File: src/rtl/fir_coef_loader_pkg.sv
// Shared constants, FSM state encoding and wrap-lane helper for the FIR coefficient loader.
// The build defaults below apply only when the including flow has not set them.
`ifndef L_LDN
`define L_LDN 5
`endif
`ifndef P_LEN
`define P_LEN 6
`endif
`ifndef FIR_CO_WIDTH
`define FIR_CO_WIDTH 14
`endif

package fir_coef_loader_pkg;

   localparam int L_LDN        = `L_LDN;
   localparam int P_LEN        = `P_LEN;
   localparam int FIR_CO_WIDTH = `FIR_CO_WIDTH;
   localparam int LUT_LEN      = 2**L_LDN + 1;

   localparam logic [1:0] ST_IDLE = 2'd0;
   localparam logic [1:0] ST_LOAD = 2'd1;
   localparam logic [1:0] ST_WRAP = 2'd2;
   localparam logic [1:0] ST_FIN  = 2'd3;

   // The wrap row is row 0 rotated down by one lane, so tap j lands in lane j-1.
   function automatic int wrap_lane(input int j, input int p_len);
      return (j + p_len - 1) % p_len;
   endfunction

endpackage

File: src/rtl/fir_coef_idx_cnt.sv
// Phase/tap index counters: i (phase) advances on every beat, j (tap) advances when i wraps.
module fir_coef_idx_cnt
   import fir_coef_loader_pkg::*;
#(
   parameter int  L_LDN = 5,
   parameter int  P_LEN = 6,
   localparam int J_W   = (P_LEN > 1) ? $clog2(P_LEN) : 1
) (
   input  logic             clk_i,
   input  logic             rst_i,
   input  logic             clr,
   input  logic             adv,
   output logic [L_LDN-1:0] i_idx,
   output logic [J_W-1:0]   j_idx,
   output logic             last,
   output logic             i_zero
);

   always_ff @(posedge clk_i) begin
      if (rst_i || clr) begin
         i_idx <= '0;
         j_idx <= '0;
      end else if (adv) begin
         i_idx <= i_idx + 1'b1;
         if (i_idx == '1) begin
            j_idx <= (j_idx == J_W'(P_LEN - 1)) ? '0 : j_idx + 1'b1;
         end
      end
   end

   assign last   = (i_idx == '1) && (j_idx == J_W'(P_LEN - 1));
   assign i_zero = (i_idx == '0);

endmodule

File: src/rtl/fir_coef_loader.sv
// Writes a streamed coefficient file into the polyphase coefficient RAM and builds the wrap row.
// Optional checksum of accepted beats is enabled by defining FIR_COEF_CSUM_EN.
module fir_coef_loader
   import fir_coef_loader_pkg::*;
#(
   parameter int  L_LDN   = `L_LDN,
   parameter int  P_LEN   = `P_LEN,
   parameter int  CO_W    = `FIR_CO_WIDTH,
   parameter int  LUT_LEN = 2**L_LDN + 1,
   localparam int J_W     = (P_LEN > 1) ? $clog2(P_LEN) : 1
) (
   input  logic                  clk_i,
   input  logic                  rst_i,
   input  logic                  start_i,
   input  logic [CO_W-1:0]       coef_i,
   input  logic                  coef_vld_i,
   output logic                  coef_rdy_o,
   output logic                  wr_en_o,
   output logic [L_LDN:0]        wr_addr_o,
   output logic [P_LEN*CO_W-1:0] wr_data_o,
   output logic [P_LEN-1:0]      wr_lane_o,
   output logic                  busy_o,
   output logic                  done_o,
   output logic [15:0]           csum_o,
   output logic [1:0]            state_o
);

   localparam logic [P_LEN-1:0] LANE0     = P_LEN'(1);
   localparam logic [L_LDN:0]   WRAP_ADDR = (L_LDN + 1)'(LUT_LEN - 1);

   logic [1:0]       state, state_nxt;
   logic             cnt_clr, cnt_adv, accept;
   logic [L_LDN-1:0] idx_i;
   logic [J_W-1:0]   idx_j;
   logic             idx_last, idx_i_zero;

   fir_coef_idx_cnt #(
      .L_LDN (L_LDN),
      .P_LEN (P_LEN)
   ) u_idx_cnt (
      .clk_i  (clk_i),
      .rst_i  (rst_i),
      .clr    (cnt_clr),
      .adv    (cnt_adv),
      .i_idx  (idx_i),
      .j_idx  (idx_j),
      .last   (idx_last),
      .i_zero (idx_i_zero)
   );

   // Handshake: a beat transfers on a rising edge where coef_vld_i and coef_rdy_o are
   // both high; coef_rdy_o depends on the state register alone, never on coef_vld_i.
   assign coef_rdy_o = (state == ST_LOAD);
   assign accept     = coef_rdy_o && coef_vld_i;
   assign busy_o     = (state != ST_IDLE);
   assign done_o     = (state == ST_FIN);
   assign state_o    = state;

   always_comb begin
      state_nxt = state;
      cnt_clr   = 1'b0;
      cnt_adv   = 1'b0;
      case (state)
         ST_IDLE: begin
            if (start_i) begin
               state_nxt = ST_LOAD;
               cnt_clr   = 1'b1;
            end
         end
         ST_LOAD: begin
            if (coef_vld_i) begin
               cnt_adv = 1'b1;
               if (idx_last) begin
                  state_nxt = ST_FIN;
               end else if (idx_i_zero) begin
                  state_nxt = ST_WRAP;
               end
            end
         end
         ST_WRAP: state_nxt = ST_LOAD;
         ST_FIN:  state_nxt = ST_IDLE;
         default: state_nxt = ST_IDLE;
      endcase
   end

   // In WRAP the counters have only moved i past 0, so idx_j is still the tap of the
   // beat being mirrored and wr_data_o still holds its coefficient.
   always_ff @(posedge clk_i) begin
      if (rst_i) begin
         state     <= ST_IDLE;
         wr_en_o   <= 1'b0;
         wr_addr_o <= '0;
         wr_data_o <= '0;
         wr_lane_o <= '0;
      end else begin
         state   <= state_nxt;
         wr_en_o <= 1'b0;
         if (accept) begin
            wr_en_o   <= 1'b1;
            wr_addr_o <= {1'b0, idx_i};
            wr_data_o <= {P_LEN{coef_i}};
            wr_lane_o <= LANE0 << idx_j;
         end else if (state == ST_WRAP) begin
            wr_en_o   <= 1'b1;
            wr_addr_o <= WRAP_ADDR;
            wr_lane_o <= LANE0 << wrap_lane(int'(idx_j), P_LEN);
         end
      end
   end

`ifdef FIR_COEF_CSUM_EN
   logic [15:0] csum;

   always_ff @(posedge clk_i) begin
      if (rst_i || (state == ST_IDLE && start_i)) begin
         csum <= '0;
      end else if (accept) begin
         csum <= csum + 16'($signed(coef_i));
      end
   end

   assign csum_o = csum;
`else
   assign csum_o = '0;
`endif

endmodule

File: config.mk
export PLATFORM = asap7
export DESIGN_NAME = fir_coef_loader
export DESIGN_NICKNAME = d
export VERILOG_FILES = /design/src/rtl/fir_coef_loader_pkg.sv /design/src/rtl/fir_coef_idx_cnt.sv /design/src/rtl/fir_coef_loader.sv
export SDC_FILE = /design/constraint.sdc
export NUM_CORES = 1
export LEC_CHECK = 0
export BUFFER_PORTS_ARGS = -buffer_cell BUFx4_ASAP7_75t_R
export CAP_MARGIN = 20
export CORE_UTILIZATION = 44
export CORNER = TC
export CTS_CLUSTER_DIAMETER = 50
export CTS_CLUSTER_SIZE = 28
export DETAILED_ROUTE_END_ITERATION = 10
export HOLD_SLACK_MARGIN = 15.0
export PLACE_DENSITY = 0.74
export SYNTH_ARGS = -nofsm -noshare
export SYNTH_HDL_FRONTEND = slang
export SYNTH_SLANG_ARGS = --single-unit
File: constraint.sdc
# times in ps, capacitances in fF
create_clock -name clk_i -period 374 [get_ports clk_i]
set_clock_uncertainty 10 [all_clocks]
set_input_delay 74.8 -clock clk_i [delete_from_list [all_inputs] [get_ports clk_i]]
set_output_delay 74.8 -clock clk_i [all_outputs]
set_load 10 [all_outputs]
==> results_dict.tcl <==
set metrics [dict create \
    grt_max_degree 19 \
    fp.dieW_um 10.5 \
    crit_chain "INVx1 -> AND2x2 -> BUFx4" \
    num_antenna_cells 0 \
    io_buffers 119 \
    antenna_left 0 \
    holdPathStages 2 \
    tightest_slew_ps 99.9 \
    grt_overflow 0 \
    critPathCaptureType "output pin" \
    power_density_nw_per_um2 8670 \
    grt_pass1_wl_um 993 \
    synth-seq-cells 37 \
    cts_tree "built" \
    core_area_um2 70.5 \
    slew_headroom_pct 68.8 \
    clock_path_buffers 2 \
    cts_buffers 5 \
    hold_violations 0 \
    slew_viol_final 0 \
    reg2reg_depth 5 \
    finalWorstSetupSlack_ps 32.7 \
    r2r_setup_slack_ps 60 \
    vias 2250 \
    syn_to_final_growth_pct 26.2 \
    status "completed" \
    synthSimpleGateAreaFrac_pct 18.9 \
    synth_compound_area_share_pct 15.8 \
    crit_slowest_cell "DFFHQNx1" \
    timing.max_cap.violations 0 \
    yosysSeqAreaShare_pct 34.3 \
    cts.reportedPaths.clkPinSlew_ps 35 \
    dieArea_um2 109 \
    cts_hold_buffers 0 \
    track_usage_pct 7.07 \
    drt_pass1_iterations 3 \
    drt_iter0_drc 23 \
    fin_nets 344 \
    synth_area_um2 31.4 \
    drive_above_1_share_pct 53.5 \
    final.period_utilization_pct 91.3 \
    clock-root-buffer "BUFx2" \
    hold_class "input pin to flip-flop" \
    path_max_fanout 13 \
    worst_hold_path.endpoint "wr_lane_o[4]" \
    drcViolationCount 0 \
    hpwlAfterDp_um 525 \
    synthAdderAreaFrac_pct 0 \
    dp.cells 381 \
    rows 31 \
    vias_per_cell 5.78 \
    worst_ep_arrival_time_ps 257 \
    initial_core_util_pct 44.6 \
    cts.sinks 37 \
    wl_m2_um 235 \
    synth_cells 281 \
    pre_cts_slack_ps 54.4 \
    io-pin-count 136 \
    reg2reg_from "state_o[1]" \
    fillCellCount 386 \
    p_leak_nw 45.7 \
    h-tree-depth 2 \
    clk_latency_ps 53 \
    critPathLaunchType "flip-flop" \
    wl_um 631 \
    post_cts.repair.setup_buffers 0 \
    synth_comb_area_leader "buffers and inverters" \
    hold_start "rst_i" \
    critPathMaxStageDelay_ps 98 \
    syn_area_per_cell_um2 0.112 \
    synth_cell_types 32 \
    setup_violations 0 \
    grt_pass1_vias 2129 \
    fp.dieH_um 10.5 \
    rsz0062_at_grt "no" \
    crit_required_ps 289 \
    m3_length_um 270 \
    reg2reg_to "wr_lane_o[2]" \
    finalSetupTns_ps 0 \
    routedWlPerCell_um 1.62 \
    m4_length_um 69 \
    period_needed_ps 341 \
    finalNonFillerCells 389 \
    cts.repair.resized 0 \
    ir_worst_vdd_v 0.00205 \
    gp_congestion 0.501 \
    synth_xor_area_share_pct 2.04 \
    ys_warn_count 1 \
    fmax_ghz 2.93 \
    worstSetupPathType "flip-flop to output pin" \
]
[worst max-delay path: cells and delay by family, from the launching register on]
family / cells / cell delay [ps]
DFF: 1 / 98
and+or+nand+nor: 1 / 32
buffers and inverters: 2 / 71
[synthesized netlist by cell type, drive strengths merged]
master	number	area (um^2)
BUF	98	7.41
DFFHQN	37	10.8
INV	35	1.65
OR3	20	1.75
OA211	14	1.63
NAND2	11	1.08
NOR2	10	0.875
AND2	9	0.846
OA21	9	0.919
AND3	7	0.612
AO32	4	0.467
AO21	3	0.262
OR2	3	0.350
OR4	3	0.306
XOR2	3	0.481
AOI211	2	0.350
AOI21	2	0.233
OA22	2	0.292
OAI21	2	0.233
OAI22	2	0.292
AND5	1	0.117
AO22	1	0.131
AO33	1	0.146
TIELO	1	0.0437
XNOR2	1	0.160
[per-stage QoR]
step                      hold slack, ps  cell area, um^2  util, %  power (mW)
after global routing                31.8             39.6     56.2       0.352
after floorplan                     46.8             32.1        -       0.252
after CTS                           32.5             39.6     56.2       0.346
final                               35.1             39.6     56.2       0.344
after detailed placement            49.0             38.8     55.0       0.274
after global placement              49.4             38.8     55.0       0.273
[how the worst max path moves through the flow]
stage,end,startpoint,slack (ps),cells past startpoint
finish,coef_rdy_o,state_o[0],33,3
global placement,wr_lane_o[2],coef_vld_i,58,6
floorplan,done_o,state_o[0],97,4
CTS,coef_rdy_o,state_o[0],31,3
global route,coef_rdy_o,state_o[0],22,3
detailed placement,wr_lane_o[2],coef_vld_i,54,6
[cells in the final DEF, fill, tap and decap left out]
cell | netlist | routed
BUFx2 | 96 | 6
BUFx4 | 0 | 119
BUFx10 | 0 | 2
INVx1 | 33 | 33
AO33x2 | 1 | 1
OAI22x1 | 2 | 2
AOI21x1 | 2 | 2
DFFHQNx1 | 37 | 37
AO32x1 | 4 | 4
NAND2x2 | 2 | 2
NAND2x1 | 9 | 9
OR2x2 | 2 | 2
OA22x2 | 2 | 2
INVx2 | 1 | 1
OR2x6 | 1 | 1
OR3x1 | 20 | 20
AOI211x1 | 2 | 2
OA211x2 | 14 | 14
XOR2x2 | 3 | 3
OA21x2 | 9 | 9
TIELOx1 | 1 | 16
AND2x2 | 8 | 8
AND5x1 | 1 | 1
XNOR2x2 | 1 | 1
AND2x4 | 1 | 1
AO22x1 | 1 | 1
BUFx3 | 0 | 2
OR4x1 | 3 | 3
INVx8 | 1 | 1
OAI21x1 | 2 | 2
AO21x1 | 3 | 3
NOR2x1 | 10 | 10
AND3x1 | 7 | 7
[flip-flops by register name, summed over array words and instances, names as in the netlist]
signal,cells
wr_en_o,1
wr_addr_o,6
state_o,2
wr_lane_o,6
u_idx_cnt.j_idx,3
u_idx_cnt.i_idx,5
wr_data_o,14
[cells by family after synthesis]
family	after synthesis
DFF	37
and+or+nand+nor	64
buffers and inverters	133
AOI/OAI and AO/OA	42
xor gates and xnor gates	4
other	1
[metal layers]
layer	global-route usage, %	vias to the layer above	part of all wire, %
M7	0	-	0
M3	12.5	175	43
M4	3.23	80	11
M6	0	0	0
M1	-	892	-
M2	15.2	1103	37
M5	4.13	0	8.7
[cell type report]
| cell class | instances | area (um^2) | share of cell area, % |
|---|---|---|---|
| Sequential cell | 37 | 10.8 | 27.2 |
| Tie cell | 16 | 0.700 | 1.77 |
| Timing Repair Buffer | 121 | 12.3 | 31.1 |
| Clock buffer | 8 | 0.846 | 2.13 |
| Inverter | 35 | 1.65 | 4.16 |
| Multi-Input combinational cell | 110 | 11.5 | 29.1 |
| Tap cell | 62 | 1.81 | 4.56 |
[power by group]
| part | switching (mW) | total [mW] | internal (mW) | leakage [nW] |
|---|---|---|---|---|
| Sequential | 0.00252 | 0.125 | 0.122 | 8.17 |
| Clock | 0.0377 | 0.0762 | 0.0385 | 1.02 |
| Combinational | 0.102 | 0.143 | 0.0405 | 36.5 |
Power figures use the tool's default switching activity.
